<file path="config.mk">
export PLATFORM = asap7
export DESIGN_NAME = reg_dump_tx
export DESIGN_NICKNAME = d
export VERILOG_FILES = /design/src/rtl/reg_dump_tx.sv
export SDC_FILE = /design/constraint.sdc
export NUM_CORES = 1
export LEC_CHECK = 0
export BUFFER_PORTS_ARGS = -buffer_cell BUFx4_ASAP7_75t_R
export CAP_MARGIN = 10
export CORE_UTILIZATION = 35
export CORNER = BC
export CTS_BUF_LIST = BUFx8_ASAP7_75t_R BUFx16f_ASAP7_75t_R
export CTS_CLUSTER_DIAMETER = 20
export DETAILED_ROUTE_END_ITERATION = 16
export GPL_ROUTABILITY_DRIVEN = 0
export MAX_ROUTING_LAYER = M5
export PLACE_DENSITY = 0.64
export SLEW_MARGIN = 20
export SYNTH_ARGS = -nofsm -noshare
export SYNTH_HDL_FRONTEND = slang
export SYNTH_SLANG_ARGS = --single-unit
</file>
<file path="constraint.sdc">
# times in ps, capacitances in fF
create_clock -name clk -period 195 [get_ports clk]
set_clock_uncertainty 15 [all_clocks]
set_input_delay 29.25 -clock clk [delete_from_list [all_inputs] [get_ports clk]]
set_output_delay 29.25 -clock clk [all_outputs]
set_load 5 [all_outputs]
</file>
<file path="src/rtl/reg_dump_tx.sv">
// ---------------------------------------------------------------------------
// reg_dump_tx
//
// Serial readout engine for the 8-entry register file of the McCoy CPU.
// When it receives a start request, it takes over the register file read
// port and walks x0..x[LAST_REG] in order. Each value is sent on one pin as
// a framed serial word:
//
//   start(0), addr[2:0] MSB first, data[7:0] MSB first, [parity], stop(1)
//
// Every bit is held for CLKS_PER_BIT clocks. Before each frame the engine
// waits in WAIT until the sink raises tx_ready. Once a frame has started it
// always runs to the end.
//
// Build option:
//   REG_DUMP_PARITY_EN - when defined, an even-parity bit (XOR of addr and
//                        data) is placed before the stop bit. This gives a
//                        14-bit frame instead of 13 bits. The ports are the
//                        same in both builds.
//
// Parameters:
//   CLKS_PER_BIT  clocks per serial bit (1..255)
//   LAST_REG      highest register index dumped (0..7)
//
// Ports:
//   clk       rising-edge clock
//   reset     synchronous, active-low reset
//   start     dump request, sampled only in IDLE
//   tx_ready  sink flow control, sampled only in WAIT
//   rd_data   register file read data (combinational from rd_addr)
//   rd_addr   register file read address, valid while rd_busy is high
//   rd_busy   high for the whole dump; the CPU must not write registers
//   tx        serial output, idles high
//   done      one-cycle pulse when the dump completes
// ---------------------------------------------------------------------------
module reg_dump_tx #(
    parameter int CLKS_PER_BIT = 4,
    parameter int LAST_REG     = 7
) (
    input  logic       clk,
    input  logic       reset,
    input  logic       start,
    input  logic       tx_ready,
    input  logic [7:0] rd_data,
    output logic [2:0] rd_addr,
    output logic       rd_busy,
    output logic       tx,
    output logic       done
);

`ifdef REG_DUMP_PARITY_EN
    localparam int FRAME_BITS = 14;
`else
    localparam int FRAME_BITS = 13;
`endif

    localparam logic [3:0] LAST_BIT  = 4'(FRAME_BITS - 1);
    localparam logic [7:0] BAUD_LAST = 8'(CLKS_PER_BIT - 1);
    localparam logic [2:0] LAST_ADDR = 3'(LAST_REG);

    typedef enum logic [2:0] {
        S_IDLE,
        S_FETCH,
        S_WAIT,
        S_SHIFT,
        S_DONE
    } state_t;

    state_t                  state;
    state_t                  next_state;
    logic [7:0]              baud_cnt;
    logic [3:0]              bit_cnt;
    logic [FRAME_BITS-1:0]   frame_sr;
    logic                    baud_wrap;
    logic                    bit_last;
    logic                    addr_last;

`ifdef REG_DUMP_PARITY_EN
    // Even parity: the parity bit makes the total number of ones
    // across addr, data and parity even.
    function automatic logic even_parity(input logic [10:0] bits);
        return ^bits;
    endfunction
`endif

    // Builds the complete frame, MSB first. The MSB is shifted out first.
    function automatic logic [FRAME_BITS-1:0] build_frame(
        input logic [2:0] addr,
        input logic [7:0] data
    );
`ifdef REG_DUMP_PARITY_EN
        return {1'b0, addr, data, even_parity({addr, data}), 1'b1};
`else
        return {1'b0, addr, data, 1'b1};
`endif
    endfunction

    assign baud_wrap = (state == S_SHIFT) && (baud_cnt == BAUD_LAST);
    assign bit_last  = (bit_cnt == LAST_BIT);
    assign addr_last = (rd_addr == LAST_ADDR);

    // ------------------------------------------------------------------
    // State register
    // ------------------------------------------------------------------
    always_ff @(posedge clk) begin
        if (!reset) begin
            state <= S_IDLE;
        end else begin
            state <= next_state;
        end
    end

    // ------------------------------------------------------------------
    // Next-state and output decode
    // ------------------------------------------------------------------
    always_comb begin
        next_state = state;
        rd_busy    = 1'b0;
        tx         = 1'b1;
        done       = 1'b0;
        case (state)
            S_IDLE: begin
                if (start) begin
                    next_state = S_FETCH;
                end
            end
            S_FETCH: begin
                rd_busy    = 1'b1;
                next_state = S_WAIT;
            end
            S_WAIT: begin
                rd_busy = 1'b1;
                if (tx_ready) begin
                    next_state = S_SHIFT;
                end
            end
            S_SHIFT: begin
                rd_busy = 1'b1;
                tx      = frame_sr[FRAME_BITS-1];
                if (baud_wrap && bit_last) begin
                    next_state = addr_last ? S_DONE : S_FETCH;
                end
            end
            S_DONE: begin
                done       = 1'b1;
                next_state = S_IDLE;
            end
            default: begin
                next_state = S_IDLE;
            end
        endcase
    end

    // ------------------------------------------------------------------
    // Baud/bit counters and register index
    // ------------------------------------------------------------------
    always_ff @(posedge clk) begin
        if (!reset) begin
            baud_cnt <= '0;
            bit_cnt  <= '0;
            rd_addr  <= '0;
        end else begin
            case (state)
                S_SHIFT: begin
                    if (baud_wrap) begin
                        baud_cnt <= '0;
                        if (bit_last) begin
                            bit_cnt <= '0;
                            // The index only moves forward between frames. On
                            // the final frame it stays in place, and DONE
                            // clears it.
                            if (!addr_last) begin
                                rd_addr <= rd_addr + 3'd1;
                            end
                        end else begin
                            bit_cnt <= bit_cnt + 4'd1;
                        end
                    end else begin
                        baud_cnt <= baud_cnt + 8'd1;
                    end
                end
                S_DONE: begin
                    baud_cnt <= '0;
                    bit_cnt  <= '0;
                    rd_addr  <= '0;
                end
                default: begin
                    baud_cnt <= '0;
                    bit_cnt  <= '0;
                end
            endcase
        end
    end

    // ------------------------------------------------------------------
    // Frame shift register (data path, no reset needed: it is only
    // observed in SHIFT, and every SHIFT is preceded by a FETCH load)
    // ------------------------------------------------------------------
    always_ff @(posedge clk) begin
        if (state == S_FETCH) begin
            frame_sr <= build_frame(rd_addr, rd_data);
        end else if (baud_wrap) begin
            frame_sr <= {frame_sr[FRAME_BITS-2:0], 1'b1};
        end
    end

endmodule

</file>
==> impl_metrics.yaml, run 1 <==
run_status:
  outcome: "complete, no violations"
logic_synthesis:
  synth.most_common_cell: "DFFHQNx1"
  synth_cell_types: 31
  seq_area_frac_synth: 0.387
  ys_async_sr_fraction: 0
  post-synth-top-area-cell: "DFFHQNx1"
  synth.cell_area_um2: 22.6
  synth.top_cell.area_share: 0.387
  syn_area_per_cell_um2: 0.131
  yosys-top-cells-area: "DFFHQNx1, AO21x1, AND3x1"
  synth_fp_nets: 184
  synthSimpleGateAreaFrac: 0.275
  synth_compound_area_frac: 0.234
  synth_comb_area_leader: "simple AND/OR/NAND/NOR gates"
  ys_seq_elements: 30
  synthTopCellsByCount: "DFFHQNx1, INVx1, AO21x1"
  synth_xor_area_frac: 0.0213
  ys_warn_count: 1
  post_synth_fa_ha_maj_area_fraction: 0
  ys.flop_type: "DFFHQNx1"
  syn-instance-count: 172
pwr:
  ir_worst_vdd_v: 0.00670
  powerDensity_mw_per_mm2: 28000
  p_leak_nw: 18.2
sta:
  finalMaxSlewViolations: 0
  final-setup-viol-count: 0
  timing.fmax_ghz: 5.25
  fin_crit_ps: 190
  finalHoldViolations: 0
  setup_ws_ps: 4.52
  timing.final.crit_share: 0.977
  timing.slew.headroom: 0.813
  final.setup.tns_ps: 0
  rsz0062_at_grt: "no"
  worst_pin_slew_ps: 59.7
min_path:
  hp-class: "in -> reg"
  min_from: "reset"
final_layout:
  drive_above_1_share: 0.397
  seq_area_um2: 8.76
  nets: 215
  multi_input_area_um2: 12.1
  nFillCells: 310
  antenna_cells: 0
  syn_to_final_growth_pct: 23.0
routing:
  drc: 0
  routed_wl_um: 415
  postRouteAntennaNets: 0
  post_drt_wl_per_cell_um: 1.58
  vias: 1666
  drtIter0Drc: 45
  drt_pass1_iterations: 2
  vias_per_cell: 6.36
setup_path:
  ff2ff_setup_slack_ps: 8
  crit_path_end_kind: "output port"
  timing_worst_setup_path_type: "reg -> out"
  crit_fanout: 3
  startpoint: "state[1]"
  required_ps: 151
  crit_arrival_ps: 146
  cp-start-kind: "register"
  regToRegStartpoint: "state[2]"
cts:
  clk_latency_ps: 35
  path_clk_slew_ps: 11
  numCtsBuffers: 5
  htreeDepth: 2
  cts_tree: "done"
  cts_buffer_depth: 2
  ctsRootBufferMaster: "BUFx8"
  cts_sinks: 30
place:
  port_buffers: 17
  pre_cts_slack_ps: 5.91
  dp.final_hpwl_um: 284
global_routing:
  grt_pass1_vias: 1620
  grt_max_degree: 13
  grtUsageTotal: 0.0708
  grt_pass1_wl_um: 701
  grt_overflow_total: 0
die:
  rows: 29
  pin_count: 18
  die_area_um2: 101
  core_area_um2: 62.6
  die_x_um: 10.0
  start_util: 0.361
  die_h_um: 10.0
flow_run:
  maxCapViolCount: 0
==> sequential cells by signal, indices dropped and copies added, names as in the netlist <==
signal,cells
rd_addr,3
bit_cnt,4
frame_sr,12
state,3
baud_cnt,8
==> worst max-delay path, cell delays in order, from the launching register on <==
cell	delay (ps)
DFFHQNx1	44
BUFx3	19
NAND2x2	7
OR2x2	18
INVx1	8
BUFx6f	14
==> per-stage QoR <==
stage	cell area, um2	total power [mW]	utilization	cells	hold WS, ps
2_1_floorplan	22.6	0.507	-	172	19.8
3_3_place_gp	25.9	0.539	0.414	247	29.7
3_5_place_dp	25.9	0.539	0.414	247	30.2
4_1_cts	27.8	0.779	0.444	262	2.10
5_1_grt	27.8	0.800	0.444	262	2.91
6_report	27.8	0.779	0.444	262	2.98
==> final timing paths <==
check,to,cells past startpoint
max,done,5
min,bit_cnt[0],2
max reg2reg,frame_sr[12],5
min reg2reg,frame_sr[6],2
==> cells by family after synthesis <==
family / after synthesis
AND/OR/NAND/NOR: 64
buffers and inverters: 31
AO/OA/AOI/OAI: 44
XOR/XNOR: 3
flip-flops: 30
==> where the power goes <==
part / internal [mW] / switching (mW)
clock: 0.141 / 0.0861
combinational: 0.117 / 0.116
sequential: 0.302 / 0.0164
total: 0.561 / 0.218
==> cell type report <==
class	count	area share
Clock buffer	6	0.0378
Clock inverter	2	0.00367
Inverter	24	0.0393
Multi-Input combinational cell	112	0.437
Sequential cell	30	0.315
Tap cell	58	0.0608
Timing Repair Buffer	30	0.106
==> routing by layer <==
| layer | routed length, um | up-vias | global-route usage | share of wire |
|---|---|---|---|---|
| M7 | 0 | - | - | 0 |
| M6 | 0 | 0 | - | 0 |
| M5 | 10 | 0 | 0.0187 | 0.024 |
| M4 | 25 | 13 | 0.0212 | 0.060 |
| M3 | 198 | 80 | 0.107 | 0.48 |
| M2 | 180 | 896 | 0.118 | 0.43 |
| M1 | - | 677 | - | - |
==> layout by cell type (no fill, tap or decap) <==
cell,synthesis,final
AND2x2,11,11
AND3x1,12,12
AND3x2,0,1
AND3x4,2,2
AND4x1,3,3
AND4x2,2,2
AND5x1,2,2
AO21x1,16,16
AO31x2,3,3
AO32x1,9,9
BUFx2,1,1
BUFx3,5,11
BUFx4,0,16
BUFx6f,0,2
BUFx8,0,6
DFFHQNx1,30,29
DFFHQNx2,0,1
INVx1,22,23
INVx2,1,2
INVx3,1,1
NAND2x1,9,8
NAND2x2,0,1
NAND3x1,1,1
NOR2x1,2,2
NOR3x1,1,1
OA211x2,5,5
OA21x2,6,6
OA221x2,1,1
OA22x2,1,1
OA31x2,2,2
OAI21x1,1,1
OR2x2,3,3
OR3x1,11,11
OR4x1,4,4
OR5x1,1,1
XOR2x2,3,3
==> timing repair <==
| action | CTS | global route |
|---|---|---|
| pin swaps | 2 | 1 |
| setup endpoints to repair | 3 | 1 |
| hold buffers | 1 | 0 |
| setup buffers | 5 | 0 |
| hold endpoints to repair | 1 | 0 |
| resized for setup | 3 | 1 |
| gates cloned | 1 | 0 |
No activity file was read; power rests on OpenSTA's default activity.
==> run 2: changes to the inputs <==
Settings changed: CORE_ASPECT_RATIO from default to 1.4.
==> run 2 against run 1 <==
Against the previous run: via count fell by 0.90%; first-iteration DRC count fell by 13%; register-to-register slack gained 4 ps; clock-buffer cell count did not move; setup slack better by 0.16 ps; hold slack lost 1.2 ps; die area up 0.45%; combinational power barely moved; sequential cell count did not move; total power increased by 0.31%; critical endpoint unchanged; largest power group unchanged.
==> impl_metrics.yaml, run 2 (same netlist as run 1, synthesis figures left out) <==
run_status:
  outcome: "complete, no violations"
final_layout:
  stdcell_count: 277
  utilization: 0.460
  top_register: "frame_sr"
  final_common_cell: "DFFHQNx1"
  nets: 220
  drive_above_1_share: 0.411
  largest_register_ff_count: 12
  design_area_um2: 28.5
  syn_to_final_growth_pct: 26.1
  antenna_cells: 0
  top_regs: "frame_sr (12), baud_cnt (8), bit_cnt (4)"
  final_cell_mix: "DFFHQNx1, INVx1, AO21x1, BUFx4, BUFx3"
sta:
  rsz0062_at_grt: "no"
  timing.slew.headroom: 0.829
  fin_crit_ps: 190
  worst_pin_slew_ps: 54.7
  finalMaxSlewViolations: 0
  final.setup.tns_ps: 0
  finalHoldViolations: 0
  timing.fmax_ghz: 5.25
  final-setup-viol-count: 0
  timing.final.crit_share: 0.976
cts:
  cts_tree: "done"
  cts_buffer_depth: 2
  htreeDepth: 2
  ctsRootBufferMaster: "BUFx8"
  numCtsBuffers: 5
  cts_sinks: 30
  clk_latency_ps: 35
  path_clk_slew_ps: 11
place:
  dp.final_hpwl_um: 302
  dpl.cell_count: 262
  port_buffers: 17
  placed_cell_area_um2: 26.6
global_routing:
  grtUsageTotal: 0.0716
  grt_pass1_wl_um: 703
  grt_max_degree: 13
  grt_pass1_vias: 1580
  grt_overflow_total: 0
routing:
  drtIter0Drc: 39
  drt_pass1_iterations: 2
  vias_per_cell: 5.96
  post_drt_wl_per_cell_um: 1.53
  vias: 1651
  drc: 0
  postRouteAntennaNets: 0
  routed_wl_um: 423
setup_path:
  crit_fanout: 3
  crit_arrival_ps: 146
  cp-start-kind: "register"
  startpoint: "state[1]"
  regToRegStartpoint: "state[1]"
  timing_worst_setup_path_type: "reg -> out"
  required_ps: 151
  crit_path_end_kind: "output port"
die:
  start_util: 0.365
  die_h_um: 11.5
  rows: 34
  die_x_um: 8.79
  pin_count: 18
  core_area_um2: 62.0
  die_area_um2: 101
pwr:
  ir_worst_vdd_v: 0.00540
  p_total_mw: 0.781
  p_leak_nw: 18.9
  powerDensity_mw_per_mm2: 27400
min_path:
  min_from: "reset"
  hp-class: "in -> reg"
flow_run:
  maxCapViolCount: 0
-- run 2: cell types whose count changed in the layout (fill, tap and decap cells not counted) --
cell    change
BUFx3       +5
BUFx6f      -1
BUFx4f      +1
-- run 2: per-layer routing --
| metal | wire length, um | track usage | up-vias |
|---|---|---|---|
| M1 | - | - | 687 |
| M2 | 159 | 0.110 | 861 |
| M3 | 224 | 0.115 | 76 |
| M4 | 17 | 0.0143 | 27 |
| M5 | 20 | 0.0269 | 0 |
| M6 | 0 | - | 0 |
| M7 | 0 | - | - |
-- run 2: metrics by stage --
step | setup slack, ps | hold WS (ps)
after floorplan | 9.58 | 19.8
after global placement | 9.73 | 29.9
after detailed placement | 9.94 | 29.7
after CTS | 4.00 | 1.31
after global routing | 0.250 | 2.46
final | 4.68 | 1.79
-- run 2: cell type report --
class | instances | area (um2)
clock inverter | 2 | 0.102
tap | 68 | 1.98
timing repair buffer | 35 | 3.37
sequential | 30 | 8.76
clock buffer | 6 | 1.05
inverter | 24 | 1.09
fill | 323 | 33.5
multi-input combinational | 112 | 12.1
-- run 2: repair_timing --
item / 4_1_cts / 5_1_grt
hold buffers: 1 / 0
gates resized for setup: 3 / 0
endpoints found under the setup margin: 3 / 0
hold endpoints to repair: 1 / 0
setup buffers: 5 / 0
-- run 2: final timing paths --
| kind | endpoint | slack (ps) | cells after the start |
|---|---|---|---|
| max | done | 5 | 5 |
| min | baud_cnt[1] | 2 | 2 |
| max reg2reg | frame_sr[2] | 12 | 5 |
| min reg2reg | frame_sr[8] | 30 | 2 |
-- run 2: where the power goes --
group / leakage, nW / switching [mW] / total [mW] / internal (mW)
registers: 4.91 / 0.0160 / 0.318 / 0.302
logic: 13.0 / 0.116 / 0.236 / 0.121
clock network: 0.962 / 0.0858 / 0.227 / 0.141
-- run 2: critical path, stage by stage (launching register included) --
cell and delay [ps]:
DFFHQNx1 43, BUFx3 20, NAND2x2 10, OR2x2 15, INVx1 6, BUFx4f 15
==> run 3: changes to the inputs <==
Settings changed: CORE_UTILIZATION 35 to 58, PLACE_DENSITY 0.64 to 0.9.
==> run 3 against run 2 <==
Against the previous run: register-to-register slack got worse by 4 ps; critical path depth is the same; die area down 33%; via count rose by 7.3%; global-route usage up 3.4 points; combinational power is essentially flat; utilization up 27 points; critical path type unchanged; critical endpoint unchanged.
==> impl_metrics.yaml, run 3 (same netlist as run 1, synthesis figures left out) <==
routing:
  vias_per_cell: 6.81
  postRouteAntennaNets: 0
  vias: 1771
  drc: 0
  drtIter0Drc: 47
  post_drt_wl_per_cell_um: 1.71
  routed_wl_um: 445
  drt_pass1_iterations: 2
sta:
  worst_pin_slew_ps: 61.3
  finalMaxSlewViolations: 0
  timing.slew.headroom: 0.808
  final.setup.tns_ps: 0
  rsz0062_at_grt: "no"
  finalHoldViolations: 0
  fin_crit_ps: 192
  final-setup-viol-count: 0
  timing.fmax_ghz: 5.21
  timing.final.crit_share: 0.984
cts:
  cts_sinks: 30
  clk_latency_ps: 36
  cts_buffer_depth: 2
  htreeDepth: 2
  numCtsBuffers: 5
  path_clk_slew_ps: 11
  ctsRootBufferMaster: "BUFx8"
  cts_tree: "done"
setup_path:
  path_cells: "BUFx3 -> NAND2x2 -> OR2x2 -> INVx1 -> BUFx6f"
  crit_fanout: 3
  ff2ff_setup_slack_ps: 7
  crit_family: "flip-flops"
  timing_worst_setup_path_type: "reg -> out"
  crit_path_top_delay_cell: "DFFHQNx1"
  max_stage_delay_ps: 44
  crit_path_end_kind: "output port"
  required_ps: 151
  r2r_end: "frame_sr[12]"
  crit_arrival_ps: 148
  reg2reg_depth: 5
  cp-start-kind: "register"
  path_buf_inv: 3
  regToRegStartpoint: "state[2]"
min_path:
  hp-class: "in -> reg"
  min_from: "reset"
  hold-path-endpoint: "baud_cnt[1]"
  hold_depth: 2
pwr:
  powerDensity_mw_per_mm2: 28100
  p_leak_nw: 18.4
  ir_worst_vdd_v: 0.0151
final_layout:
  drive_above_1_share: 0.403
  top_regs: "frame_sr (12), baud_cnt (8), bit_cnt (4)"
  syn_to_final_growth_pct: 23.0
  final_cell_mix: "DFFHQNx1, INVx1, AO21x1, BUFx4, BUFx3"
  antenna_cells: 0
  nets: 217
  top_register: "frame_sr"
  final_common_cell: "DFFHQNx1"
  largest_register_ff_count: 12
  stdcell_count: 260
die:
  die_x_um: 7.28
  die_h_um: 9.39
  start_util: 0.592
  die_area_um2: 68.3
  pin_count: 18
  core_area_um2: 38.2
  rows: 27
flow_run:
  maxCapViolCount: 0
run_status:
  outcome: "complete, no violations"
global_routing:
  grt_pass1_wl_um: 694
  grt_max_degree: 14
  grtUsageTotal: 0.106
  grt_overflow_total: 0
  grt_pass1_vias: 1582
place:
  dpl.cell_count: 243
  dp.final_hpwl_um: 313
  port_buffers: 17
[run 3: layout make-up]
| cell class | instances | area, um2 |
|---|---|---|
| clock buffers | 6 | 1.05 |
| clock inverters | 2 | 0.102 |
| fillers | 188 | 10.4 |
| inverters | 24 | 1.09 |
| multi-input cells | 112 | 12.1 |
| flip-flops and latches | 30 | 8.76 |
| well taps | 54 | 1.57 |
| repair buffers | 32 | 3.08 |
[run 3: report_power, final]
group	leakage [nW]	internal, mW	switching, mW
Clock	0.962	0.141	0.0848
Sequential	4.91	0.302	0.0175
Combinational	12.5	0.119	0.118
[run 3: timing repair]
action	4_1_cts	5_1_grt
setup endpoints to repair	3	2
hold buffers	1	0
pin swaps	2	3
cloned	1	0
setup buffers	4	3
hold endpoints to repair	1	0
resized for setup	3	1
[run 3: stage by stage]
stage	hold slack, ps	instance area (um2)	util	worst slack [ps]	power [mW]
finish	4.11	27.8	0.728	3.21	0.783
global route	3.33	27.8	0.728	0.124	0.796
CTS	2.08	27.5	0.721	0.381	0.777
detailed placement	29.7	25.7	0.674	7.45	0.540
global placement	29.7	25.7	0.674	8.24	0.536
floorplan	19.8	22.6	-	9.58	0.507
[run 3: per-layer routing]
| metal | track usage | up-vias | part of all wire | wire, um |
|---|---|---|---|---|
| M7 | - | - | 0 | 0 |
| M3 | 0.189 | 111 | 0.56 | 250 |
| M5 | 0.0280 | 0 | 0.029 | 13 |
| M4 | 0.0264 | 18 | 0.074 | 33 |
| M1 | - | 681 | - | - |
| M6 | - | 0 | 0 | 0 |
| M2 | 0.145 | 961 | 0.33 | 147 |
[run 3: worst max path at each step]
stage	from	endpoint	slack, ps	cells past startpoint
3_3_place_gp	baud_cnt[3]	bit_cnt[1]	8	5
3_5_place_dp	baud_cnt[0]	bit_cnt[2]	7	4
4_1_cts	state[1]	tx	0.4	4
5_1_grt	state[1]	done	0.1	5
2_1_floorplan	baud_cnt[0]	baud_cnt[7]	10	4
6_report	state[1]	done	3	5
[run 3: worst reg2reg max path: stages (launching register included)]
cell	delay, ps
DFFHQNx2	45
BUFx3	19
INVx1	15
OR3x1	38
OA211x2	37
AO21x1	16
